$ cat config.mk
export PLATFORM = asap7
export DESIGN_NAME = seq_alu
export DESIGN_NICKNAME = d
export VERILOG_FILES = /design/src/rtl/seq_alu.sv
export SDC_FILE = /design/constraint.sdc
export NUM_CORES = 1
export LEC_CHECK = 0
export BUFFER_PORTS_ARGS = -buffer_cell BUFx4_ASAP7_75t_R
export CAP_MARGIN = 15
export CORE_MARGIN = 2
export CORE_UTILIZATION = 33
export CORNER = BC
export CTS_CLUSTER_DIAMETER = 20
export DETAILED_ROUTE_END_ITERATION = 10
export GPL_TIMING_DRIVEN = 0
export REMOVE_ABC_BUFFERS = 1
export SLEW_MARGIN = 20
export SYNTH_ARGS = -nofsm -noshare
export SYNTH_HDL_FRONTEND = slang
export SYNTH_SLANG_ARGS = --single-unit
export TNS_END_PERCENT = 5
$ cat constraint.sdc
# times in ps, capacitances in fF
create_clock -name clk_i -period 640 [get_ports clk_i]
set_clock_uncertainty 5 [all_clocks]
set_input_delay 0 -clock clk_i [delete_from_list [all_inputs] [get_ports clk_i]]
set_output_delay 0 -clock clk_i [all_outputs]
set_load 5 [all_outputs]
$ cat src/rtl/seq_alu.sv
// Sequential ALU: single-cycle logic/arithmetic/shift ops plus a 32-iteration
// radix-2 shift-add multiplier. All results are registered and flagged by a done pulse.
module seq_alu #(
    parameter int WIDTH = 32
) (
    input  logic             clk_i,
    input  logic             rst_i,
    input  logic             start_i,
    input  logic [2:0]       ALUCtrl_i,
    input  logic [WIDTH-1:0] data1_i,
    input  logic [WIDTH-1:0] data2_i,
    output logic             busy_o,
    output logic             done_o,
    output logic [WIDTH-1:0] data_o,
    output logic             zero_o
);

    localparam logic [2:0] OP_AND  = 3'b001;
    localparam logic [2:0] OP_XOR  = 3'b010;
    localparam logic [2:0] OP_SLL  = 3'b011;
    localparam logic [2:0] OP_ADD  = 3'b100;
    localparam logic [2:0] OP_SUB  = 3'b101;
    localparam logic [2:0] OP_MUL  = 3'b110;
    localparam logic [2:0] OP_SRAI = 3'b111;

    typedef enum logic {
        S_IDLE = 1'b0,
        S_MUL  = 1'b1
    } state_t;

    state_t           r_state;
    state_t           w_state_nxt;
    logic [5:0]       r_cnt;
    logic [WIDTH-1:0] r_mcand;
    logic [WIDTH-1:0] r_mplier;
    logic [WIDTH-1:0] r_acc;
    logic [WIDTH-1:0] r_data;
    logic             r_done;
    logic             r_zero;

    logic             w_accept;
    logic             w_mul_last;
    logic             w_complete;
    logic [WIDTH-1:0] w_acc_nxt;
    logic [WIDTH-1:0] w_result;

    function automatic logic [WIDTH-1:0] alu_op(input logic [2:0]       op,
                                                 input logic [WIDTH-1:0] a,
                                                 input logic [WIDTH-1:0] b);
        logic signed [WIDTH-1:0] sa;
        sa = a;
        case (op)
            OP_AND:  alu_op = a & b;
            OP_XOR:  alu_op = a ^ b;
            OP_SLL:  alu_op = a << b[4:0];
            OP_ADD:  alu_op = a + b;
            OP_SUB:  alu_op = a - b;
            OP_SRAI: alu_op = sa >>> b[4:0];
            default: alu_op = '0;
        endcase
    endfunction

    always_comb begin
        w_state_nxt = r_state;
        w_accept    = 1'b0;
        w_mul_last  = 1'b0;
        case (r_state)
            S_IDLE: begin
                if (start_i) begin
                    w_accept = 1'b1;
                    if (ALUCtrl_i == OP_MUL) begin
                        w_state_nxt = S_MUL;
                    end
                end
            end
            S_MUL: begin
                if (r_cnt == 6'd31) begin
                    w_mul_last  = 1'b1;
                    w_state_nxt = S_IDLE;
                end
            end
            default: w_state_nxt = S_IDLE;
        endcase
    end

    // One shift-add step: the final step's sum is the product, so it feeds the result directly.
    assign w_acc_nxt  = r_acc + (r_mplier[0] ? r_mcand : '0);
    assign w_complete = (w_accept && (ALUCtrl_i != OP_MUL)) || w_mul_last;
    assign w_result   = w_mul_last ? w_acc_nxt : alu_op(ALUCtrl_i, data1_i, data2_i);

    always_ff @(posedge clk_i or posedge rst_i) begin
        if (rst_i) begin
            r_state <= S_IDLE;
            r_cnt   <= '0;
            r_done  <= 1'b0;
            r_data  <= '0;
            r_zero  <= 1'b1;
        end else begin
            r_state <= w_state_nxt;
            r_done  <= w_complete;
            if (w_accept || w_mul_last) begin
                r_cnt <= '0;
            end else if (r_state == S_MUL) begin
                r_cnt <= r_cnt + 6'd1;
            end
            if (w_complete) begin
                r_data <= w_result;
                r_zero <= (w_result == '0);
            end
        end
    end

    // Operand copies are private to the multiplier, so later input changes cannot disturb it.
    always_ff @(posedge clk_i) begin
        if (w_accept) begin
            r_mcand  <= data1_i;
            r_mplier <= data2_i;
            r_acc    <= '0;
        end else if (r_state == S_MUL) begin
            r_acc    <= w_acc_nxt;
            r_mcand  <= r_mcand << 1;
            r_mplier <= r_mplier >> 1;
        end
    end

    assign busy_o = (r_state == S_MUL);
    assign done_o = r_done;
    assign data_o = r_data;
    assign zero_o = r_zero;

endmodule

==> impl_results.md, run 1 <==
* Mapped Avg Cell Area at 0.115 µm²
* PwrDens at 12000 nW/µm²
* Reg2Reg Depth at 15
* Die ar. at between 1000 and 1500 µm²
* WHS Path Cells at 6
* Top Ports at 105
* Total CTS buffers at 17
* Slew HR at 26.5%
* Drt pass-1 iters at 4
* Post-synthesis adder-cell area fraction at 1.92%
* Critical Path Source Type: flop
* DRC at 0
* TritonCTS clock tree: built
* Clk slew on worst S/H paths at about 11 ps
* Worst-margin pin slew at 235 ps
* N_diodes at 0
* Hold crit path type: in -> reg
* Final Setup Violations at 0
* Largest family of logic cells by synthesized area: compound AO/OA/AOI/OAI gates
* GP Congestion at 0.617
* Crit share post-route at 96.0%
* Initial drt markers at 706
* Hold Startpoint: data2_i[14]
* Slew Viols, Final at 0
* Worst-Skew Late Latency at 66 ps
* Setup CP Type: reg -> reg
* CP max stage delay at 60 ps
* Crit. End Element: flop
* Worst reg2reg startpoint: r_cnt[0]
* DR vias/cell at 8.70
* Complex-gate fraction of the synthesized area at 38.9%
* # fillers at slightly below 4000
* Clock sinks at around 140
* Lkg Pwr at 187 nW
* CP delay by family, top: simple AND/OR/NAND/NOR gates
* Hold Path End: r_mplier[14]
* Most common cell after layout, fill and taps aside: AO21x1
* Largest net degree at the start of global routing at 126
* HPWL Detailed at a little under 6 mm
* Post-CTS Repair Setup Buffers at 0
* Initial core utilization at 33.4%
* FMAX at 1630 MHz
* Hold_buf cts at around 140
* Yosys cell types at 50
* Global-route wire length before repair at 11.5 mm
* Top cell by count, worst path: AND5x1
* Worst-path fanout max at 24
* CTS resizes at 0
* RSZ-0062 raised after global routing: false
* Register-to-register path setup slack at 26 ps
* Design Power at ~0.0035 W
* Worst VDD drop at about 3.5 mV
* Post-Syn Instances at 2267
* # nets final at 2444
* Grt ovf at 0
* Die height at ~32 µm
* Max_cap viols at 0
* # H-tree levels at 4
* Most frequent cells in the layout: 228 x AO21x1, 192 x OA211x2, 145 x BUFx2, 144 x NAND2x1, 135 x INVx1
* XOR/XNOR Fraction of Synth Area at 9.01%
* Clock Tree Root: BUFx8
* Post-synthesis sequential area ratio at 16.7%
* Area of the mapped netlist at 260 µm²
* Routed Antenna Nets at 0
* Reg2reg end: zero_o
* Sw Ratio at 40.2%
* PortBufs at 104
* Crit path cell chain: OR4x1, NOR2x1, NAND2x1, OR2x2, AND2x2, INVx1, BUFx10, BUFx10, AND4x1, AND3x1, AND5x1, AND5x1, AND5x1, AND4x1, AO32x2
* CP Data Required Time at 686 ps
* Clock Path Buffers at 2
* DP Area at 268 µm²
* Internal at 0.00207 W
* Total track usage at 8.90%
* Design area at 288 µm²
* Post-layout util at 36.9%
* WP buf/inv at 3
* Combinational power share at 61.3%
* Status: completed
* Slowest cell on crit path: OR2x2
* Syn-to-layout area delta at 10.6%
* # rows at 103
* Die width at 32.1 µm
* Clock power share at 14.2%
* Synth Register Bits at 137
* Final Hold Viols at 0
* Routed WL at 7.95 mm
* Via count at 23000
* Drt wl/cell at 3.01 µm
* Share of cells above drive strength 1 at a little under half
* Simple-gate share of the synthesized area at 24.7%
* Sequential Power Share at 24.5%
* Placeable Area at 779 µm²
* Crit path DAT at 660 ps
* Hold_ws at around 1.7 ps
* Warnings, synthesis at 1
* Net Sw Power at 0.00139 W
* Fin crit period at between 600 and 700 ps
* Vias in the first global route at 19500
cell families after synthesis:
kind of cell / after synthesis
buffers and inverters: 366
other: 1
xor gates and xnor gates: 146
and+or+nand+nor: 708
AOI/OAI and AO/OA: 872
adders and majority gates: 37
DFF: 137
worst max path at each step:
stage,startpoint,to,cells past startpoint
2_1_floorplan,busy_o,zero_o,9
3_3_place_gp,busy_o,zero_o,9
3_5_place_dp,r_cnt[0],zero_o,15
4_1_cts,r_cnt[0],zero_o,15
5_1_grt,r_cnt[0],zero_o,15
6_report,r_cnt[0],zero_o,15
state kept, by name (all words and copies together) (netlist names):
register / count
busy_o: 1
done_o: 1
zero_o: 1
data_o: 32
r_acc: 32
r_mplier: 32
r_mcand: 32
r_cnt: 6
metal layers:
layer / global-route usage [%] / vias to the layer above / routed length (µm)
M1: - / 8304 / -
M2: 21.7 / 12900 / 3100
M3: 16.8 / 1649 / 3620
M4: 3.09 / 136 / 1030
M5: 1.85 / 2 / 200
M6: 0 / 0 / 0
M7: 0 / - / 0
per-stage QoR:
step	setup TNS [ps]	cells	worst slack, ps
after global routing	0	2643	11.5
final	0	2643	25.6
after global placement	-35605	2442	-568
after detailed placement	0	2462	35.9
after floorplan	-9317	2080	-306
after CTS	0	2637	34.2
final cells by class:
type                    count  area (µm²)  area share (%)
flip-flops and latches    137        43.6            15.1
clock buffers              21        6.37            2.21
clock inverters            11        1.65           0.572
inverters                 139        6.15            2.14
multi-input cells        1763         194            67.3
tie cells                  41        1.79           0.623
well taps                 258        7.52            2.61
repair buffers            273        27.0            9.37
worst register-to-register path, stage by stage, from the launching register on:
cell         delay [ps]
DFFASRHQNx1          55
OR4x1                42
NOR2x1               20
NAND2x1              46
OR2x2                66
AND2x2               59
INVx1                64
BUFx10               35
BUFx10               26
AND4x1               27
AND3x1               18
AND5x1               28
AND5x1               32
AND5x1               31
AND4x1               26
AO32x2               23
synth_stat cells (all sizes together):
cell	instances	share of area (%)
AO222	3	0.20
AO31	6	0.54
AO32	16	0.72
AO22	5	0.25
OR3	75	2.5
AOI211	17	1.1
AO221	20	1.1
OA22	9	0.50
OAI22	18	1.0
FA	2	0.16
OA21	134	5.3
AND4	22	0.86
AND2	127	4.3
AO33	2	0.11
OR5	11	0.49
OA211	192	8.6
OR2	116	3.9
NAND2	145	4.9
AO211	8	0.72
DFFHQN	96	11
AND5	9	0.40
NOR3	7	0.43
INV	139	2.3
AOI221	6	0.47
DFFASRHQN	41	6.0
OAI21	55	2.5
NAND3	3	0.18
OA33	1	0.056
OA221	2	0.18
NOR2	92	3.1
AOI21	107	4.8
AND3	62	2.1
XNOR2	126	7.8
AO21	228	7.7
OA31	12	1.0
OR4	39	1.5
MAJ	35	1.8
AOI22	2	0.11
TIEHI	1	0.017
XOR2	20	1.2
OA222	29	1.9
BUF	227	6.5
power by group through the flow:
stage	clock network, W	registers [W]	logic (W)
after floorplan	0	0.000880	0.00178
after global placement	0	0.000916	0.00210
after detailed placement	0	0.000856	0.00209
after CTS	0.000495	0.000847	0.00211
after global routing	0.000508	0.000863	0.00220
final	0.000490	0.000848	0.00212
Power figures use the tool's default switching activity.
==> run 2: changes to the inputs <==
--- a/config.mk
+++ b/config.mk
@@ -5,6 +5,7 @@
 export SDC_FILE = /design/constraint.sdc
 export NUM_CORES = 1
 export LEC_CHECK = 0
+export ABC_AREA = 1
 export BUFFER_PORTS_ARGS = -buffer_cell BUFx4_ASAP7_75t_R
 export CAP_MARGIN = 15
 export CORE_MARGIN = 2
@@ -13,6 +14,7 @@
 export CTS_CLUSTER_DIAMETER = 20
 export DETAILED_ROUTE_END_ITERATION = 10
 export GPL_TIMING_DRIVEN = 0
+export PLACE_DENSITY = 0.47
 export REMOVE_ABC_BUFFERS = 1
 export SLEW_MARGIN = 20
 export SYNTH_ARGS = -nofsm -noshare
==> impl_results.md, run 2 <==
* Status: completed
* RSZ-0062 raised after global routing: false
* Async set or reset register ratio after synthesis at roughly 30%
* Crit. End Element: flop
* Dominant cells by area after synthesis: DFFHQNx1 10%, NAND2x1 9.3%, NOR2x1 9.2%, OAI21x1 8.9%, AOI21x1 8.7%
* Final Setup Violations at 0
* Yosys cell types at 44
* Clock Path Buffers at 2
* Worst-path fanout max at 39
* Clock sinks at 137
* Top Ports at 105
* WP buf/inv at 1
* Area of the mapped netlist at 275 µm²
* Design area at between 300 and 400 µm²
* CTS resizes at 0
* Initial core utilization at about 33%
* Post-Syn Instances at between 2000 and 3000
* Drt pass-1 iters at 4
* Top cell by count, worst path: OAI21x1
* Clock Tree Root: BUFx8
* Synth top area share at 10.2%
* Worst-Skew Late Latency at ~64 ps
* Mapped Avg Cell Area at around 0.11 µm²
* Hold_ws at 6.00 ps
* Hold Path End: r_mcand[20]
* Critical Path Source Type: flop
* Reg2reg end: zero_o
* Max Used Layer: M7
* Commonest cells in the netlist: 334 x INVx1, 294 x NAND2x1, 289 x NOR2x1
* Clk slew on worst S/H paths at 10 ps
* Pre-CTS setup slack at approximately 100 ps
* Via count at 23100
* Total track usage at 9.25%
* Hold Startpoint: data1_i[20]
* DR vias/cell at 7.39
* Max_cap viols at 0
* Most frequent cells in the layout: 328 x INVx1, 294 x NAND2x1, 288 x NOR2x1, 266 x BUFx2, 256 x AO21x1
* Worst reg2reg startpoint: r_mplier[0]
* Leading area contributor after synthesis: DFFHQNx1
* FMAX at 1850 MHz
* Final Hold Viols at 0
* Grt ovf at 0
* Worst-margin pin slew at 252 ps
* Placeable Area at 824 µm²
* GP Congestion at 0.608
* Most used DFF post-synth: DFFHQNx1
* Register-to-register path setup slack at 100 ps
* Share of cells above drive strength 1 at 28.2%
* DRC at 0
* CP Data Required Time at 689 ps
* WL M2 at 3.58 mm
* Routed wl M4 at 556 µm
* Worst VDD drop at 2.88 mV
* Routed length on M3 at roughly 4 mm
* TritonCTS clock tree: built
* Crit path DAT at 589 ps
* Die ar. at 1080 µm²
* Slowest cell on crit path: INVx1
* Crit share post-route at 84.3%
* # nets final at 2924
* WHS Path Cells at 5
* Most common cell after layout, fill and taps aside: INVx1
* Warnings, synthesis at 1
* # fillers at 4363
* PortBufs at 104
* # H-tree levels at 4
* Die width at 32.9 µm
* # rows at 106
* Leading cell type by number of instances after synthesis: INVx1
* Lkg Pwr at between 150 and 200 nW
* Post-route setup slack at 100 ps
* Drt wl/cell at ~2.7 µm
* Slew Viols, Final at 0
* CP max stage delay at roughly 120 ps
* Global-route wire length before repair at 12.3 mm
* Synth Register Bits at 137
* Crit path cell chain: INVx1, AND3x1, NOR2x1, NAND2x1, OAI21x1, AND3x1, OAI21x1, AOI21x1, AOI21x1, OAI21x1, NAND2x1, NAND2x1, NOR2x1, OAI21x1, OAI21x1, NAND2x1, NOR2x1, NAND2x1, OAI21x1
* Total CTS buffers at 17
* CP delay by family, top: simple AND/OR/NAND/NOR gates
* Setup CP Type: reg -> reg
* N_diodes at 0
* DP Area at 287 µm²
* Vias in the first global route at 20900
* Post-synthesis sequential area ratio at ~16%
* Hold crit path type: in -> reg
* Syn-to-layout area delta at 14.0%
* Largest net degree at the start of global routing at 70
* PwrDens at 8500 nW/µm²
* HPWL Detailed at 6.58 mm
* Reg2Reg Depth at 19
* Fin crit period at 540 ps
* Routed WL at roughly 8.3 mm
* Initial drt markers at 476
* Die height at about 33 µm
* Routed Antenna Nets at 0
* Slew HR at approximately a fifth
## run 2: how the worst max path moves through the flow
stage,start,to,slack [ps],cells past startpoint
2_1_floorplan,busy_o,data_o[12],-110,6
3_3_place_gp,busy_o,r_mplier[7],-395,5
3_5_place_dp,data2_i[0],zero_o,101,21
4_1_cts,r_mplier[0],zero_o,89,19
5_1_grt,r_mplier[0],zero_o,73,19
6_report,r_mplier[0],zero_o,100,19
## run 2: repair_timing
item	CTS	global route
setup buffers	0	0
hold endpoints to repair	97	0
hold buffers	265	0
## run 2: final cells by class
class                      count  area [µm²]  share of cell area [%]
clock inverter                11        1.41                   0.451
tie                           41        1.79                   0.572
sequential                   137        43.5                    13.9
multi-input combinational   1931         204                    64.9
inverter                     337        14.9                    4.75
tap                          266        7.76                    2.47
timing repair buffer         387        34.6                    11.0
clock buffer                  21        6.02                    1.92
## run 2: routing by layer
layer | up-vias | track usage (%)
M1 | 8962 | -
M2 | 13000 | 22.6
M3 | 1072 | 18.7
M4 | 109 | 1.53
M5 | 4 | 1.88
M6 | 4 | 0
M7 | - | 0.0463
## run 2: cells by family after synthesis
family	share of synthesized area, %
AO/OA/AOI/OAI	34.7
XOR/XNOR	6.18
adder cells (fa/ha/maj)	0.291
buffers and inverters	10.2
flip-flops	15.8
other	0.0159
AND/OR/NAND/NOR	32.8
## run 2: power breakdown
part,total [W],internal (W),switching [W]
Combinational,0.00156,0.000712,0.000847
Clock,0.000454,0.000282,0.000172
Sequential,0.000653,0.000572,0.0000818
Total,0.00267,0.00157,0.00110
## run 2: worst reg2reg max path, stage by stage (launching register included)
cell	delay (ps)
DFFHQNx1	96
INVx1	123
AND3x1	51
NOR2x1	24
NAND2x1	11
OAI21x1	19
AND3x1	30
OAI21x1	13
AOI21x1	14
AOI21x1	12
OAI21x1	20
NAND2x1	15
NAND2x1	12
NOR2x1	14
OAI21x1	13
OAI21x1	17
NAND2x1	15
NOR2x1	10
NAND2x1	12
OAI21x1	7
## run 2: through the flow
stage / std cells / utilization (%) / TNS (ps) / power (W)
2_1_floorplan: 2446 / - / -3452 / 0.00183
3_3_place_gp: 2816 / 34.2 / -32160 / 0.00211
3_5_place_dp: 2834 / 34.8 / 0 / 0.00212
4_1_cts: 3131 / 38.1 / 0 / 0.00268
5_1_grt: 3131 / 38.1 / 0 / 0.00277
6_report: 3131 / 38.1 / 0 / 0.00267
==> run 3: changes to the inputs <==
--- a/config.mk
+++ b/config.mk
@@ -14,7 +14,7 @@
 export CTS_CLUSTER_DIAMETER = 20
 export DETAILED_ROUTE_END_ITERATION = 10
 export GPL_TIMING_DRIVEN = 0
-export PLACE_DENSITY = 0.47
+export PLACE_DENSITY = 0.49
 export REMOVE_ABC_BUFFERS = 1
 export SLEW_MARGIN = 20
 export SYNTH_ARGS = -nofsm -noshare
==> constraint.sdc (replaced) <==
# times in ps, capacitances in fF
create_clock -name clk_i -period 435 [get_ports clk_i]
set_clock_uncertainty 5 [all_clocks]
set_input_delay 0 -clock clk_i [delete_from_list [all_inputs] [get_ports clk_i]]
set_output_delay 0 -clock clk_i [all_outputs]
set_load 5 [all_outputs]
==> impl_results.md, run 3 (synthesis gave the netlist of run 2 again) <==
* Status: finished, violations left
* Failing checks: negative setup slack
* Initial drt markers at 339
* Crit. End Element: flop
* Routed wl M4 at roughly 640 µm
* CP Data Required Time at 474 ps
* Die ar. at about 1100 µm²
* Die height at 32.9 µm
* # rows at 106
* Clock Tree Root: BUFx8
* Routed Antenna Nets at 0
* Max_cap viols at 0
* Drt pass-1 iters at 4
* Fin crit period at 443 ps
* Setup tns final at -8.41 ps
* Placed cells at between 2000 and 3000
* Setup CP Type: in -> reg
* # H-tree levels at 4
* Drt wl/cell at 2.61 µm
* Total track usage at 9.02%
* Slew Viols, Final at 0
* Most frequent cells in the layout: 325 x INVx1, 294 x NAND2x1, 287 x NOR2x1, 265 x BUFx2, 256 x AO21x1
* Slew HR at roughly 28%
* Crit path from: data2_i[3]
* Clock power share at around 17%
* Vias in the first global route at 20600
* Share of cells above drive strength 1 at 28.5%
* N_diodes at 0
* Worst-Skew Late Latency at 67 ps
* Reg2Reg Depth at 16
* Global-route wire length before repair at 12.0 mm
* Routed WL at 8.19 mm
* Total CTS buffers at 17
* DRC at 0
* Worst-path fanout max at 51
* Sequential Power Share at 24.3%
* Largest net degree at the start of global routing at 70
* RSZ-0062 raised after global routing: false
* Worst reg2reg startpoint: busy_o
* Syn-to-layout area delta at 14.3%
* Clk slew on worst S/H paths at between 10 and 15 ps
* Hold crit path type: in -> reg
* HPWL Detailed at 6.46 mm
* Combinational power share at 58.3%
* Crit share post-route at 102%
* Sw Ratio at 40.8%
* Clock sinks at 137
* Most common cell after layout, fill and taps aside: INVx1
* TritonCTS clock tree: built
* Post-layout util at 38.2%
* GP Congestion at 0.608
* Placeable Area at 824 µm²
* Worst VDD drop at 3.43 mV
* Die width at 32.9 µm
* Pre-CTS setup slack at -105 ps
* Register-to-register path setup slack at between 20 and 30 ps
* Final Hold Viols at 0
* PortBufs at 104
* Lkg Pwr at 198 nW
* DR vias/cell at 7.34
* Clock Path Buffers at 2
* FMAX at 2260 MHz
* Crit path DAT at 483 ps
* WL M2 at 3.45 mm
* Top Ports at about 110
* Via count at 23000
* Grt ovf at 0
* Critical Path Source Type: input pin
* Initial core utilization at between 30% and 40%
* Routed length on M3 at a little under 4 mm
* WHS Path Cells at 4
* Post-route setup slack at -8.41 ps
* Worst-margin pin slew at roughly 230 ps
* Setup crit end: zero_o
* Reg2reg end: zero_o
* Net Sw Power at 0.00161 W
* # nets final at 2930
* Final Setup Violations at 1
* Internal at between 0.002 and 0.0025 W
* Non-filler cells, final at 3137
* PwrDens at 12500 nW/µm²
[run 3: cell types whose count changed in the layout (fill, tap and decap cells not counted), sizes merged]
| cell | delta |
|---|---|
| CKINVDC | -1 |
| BUF | +10 |
| INV | -3 |
[run 3: repair_timing]
| item | 4_1_cts | 5_1_grt |
|---|---|---|
| endpoints found under the setup margin | 49 | 10 |
| pin swaps | 2 | 3 |
| hold buffers | 261 | 1 |
| resized for setup | 12 | 16 |
| endpoints found under the hold margin | 105 | 1 |
| setup buffers | 4 | 6 |
[run 3: how the worst min path moves through the flow]
| stage | startpoint | to | slack (ps) |
|---|---|---|---|
| 2_1_floorplan | data2_i[18] | r_mplier[18] | -1 |
| 5_1_grt | data2_i[2] | r_mplier[2] | 0.9 |
| 6_report | data2_i[2] | r_mplier[2] | 3 |
| 4_1_cts | data2_i[20] | r_mplier[20] | 0.08 |
| 3_3_place_gp | data2_i[31] | r_mplier[31] | 19 |
| 3_5_place_dp | data2_i[31] | r_mplier[31] | 19 |
[run 3: routing by layer]
| metal | track usage (%) | vias up |
|---|---|---|
| M1 | - | 8974 |
| M3 | 18.1 | 1077 |
| M6 | 0 | 2 |
| M4 | 2.04 | 121 |
| M2 | 21.9 | 12900 |
| M7 | 0 | - |
| M5 | 1.71 | 4 |
[run 3: critical path, cell delays in order]
cell and delay [ps]:
BUFx2 11, BUFx4 35, INVx2 82, BUFx16f 33, NAND2x1 10, AOI21x1 20, NOR2x1 20, INVx1 16
NOR2x1 11, AOI21x1 18, NOR2x1 19, OAI21x1 21, NAND2x1 21, NAND3x1 24, NAND2x1 10, NAND2x1 10
AOI21x1 9, OAI21x1 18, NAND2x1 10, NOR2x1 10, NAND2x1 8, OAI21x1 9
[run 3: layout make-up]
cell class                 instances  area (µm²)
fill                            4342         509
multi-input combinational       1931         204
sequential                       137        43.6
timing repair buffer             393        34.9
inverter                         337        15.3
tap                              266        7.76
clock buffer                      25        6.63
tie                               41        1.79
clock inverter                     7       0.642
[run 3: power by group through the flow]
stage               registers (W)  logic, W  clock network [W]
CTS                      0.000962   0.00229           0.000704
finish                   0.000957   0.00230           0.000688
detailed placement       0.000973   0.00213                  0
global route             0.000968   0.00241           0.000718
floorplan                0.000983   0.00171                  0
global placement          0.00101   0.00209                  0
[run 3: through the flow]
stage / hold slack (ps) / instance area, µm² / total power [W]
after CTS: 0.0771 / 313 / 0.00396
after floorplan: -1.42 / 264 / 0.00269
after global placement: 19.1 / 282 / 0.00310
final: 3.39 / 314 / 0.00395
after global routing: 0.880 / 314 / 0.00410
after detailed placement: 19.3 / 286 / 0.00310
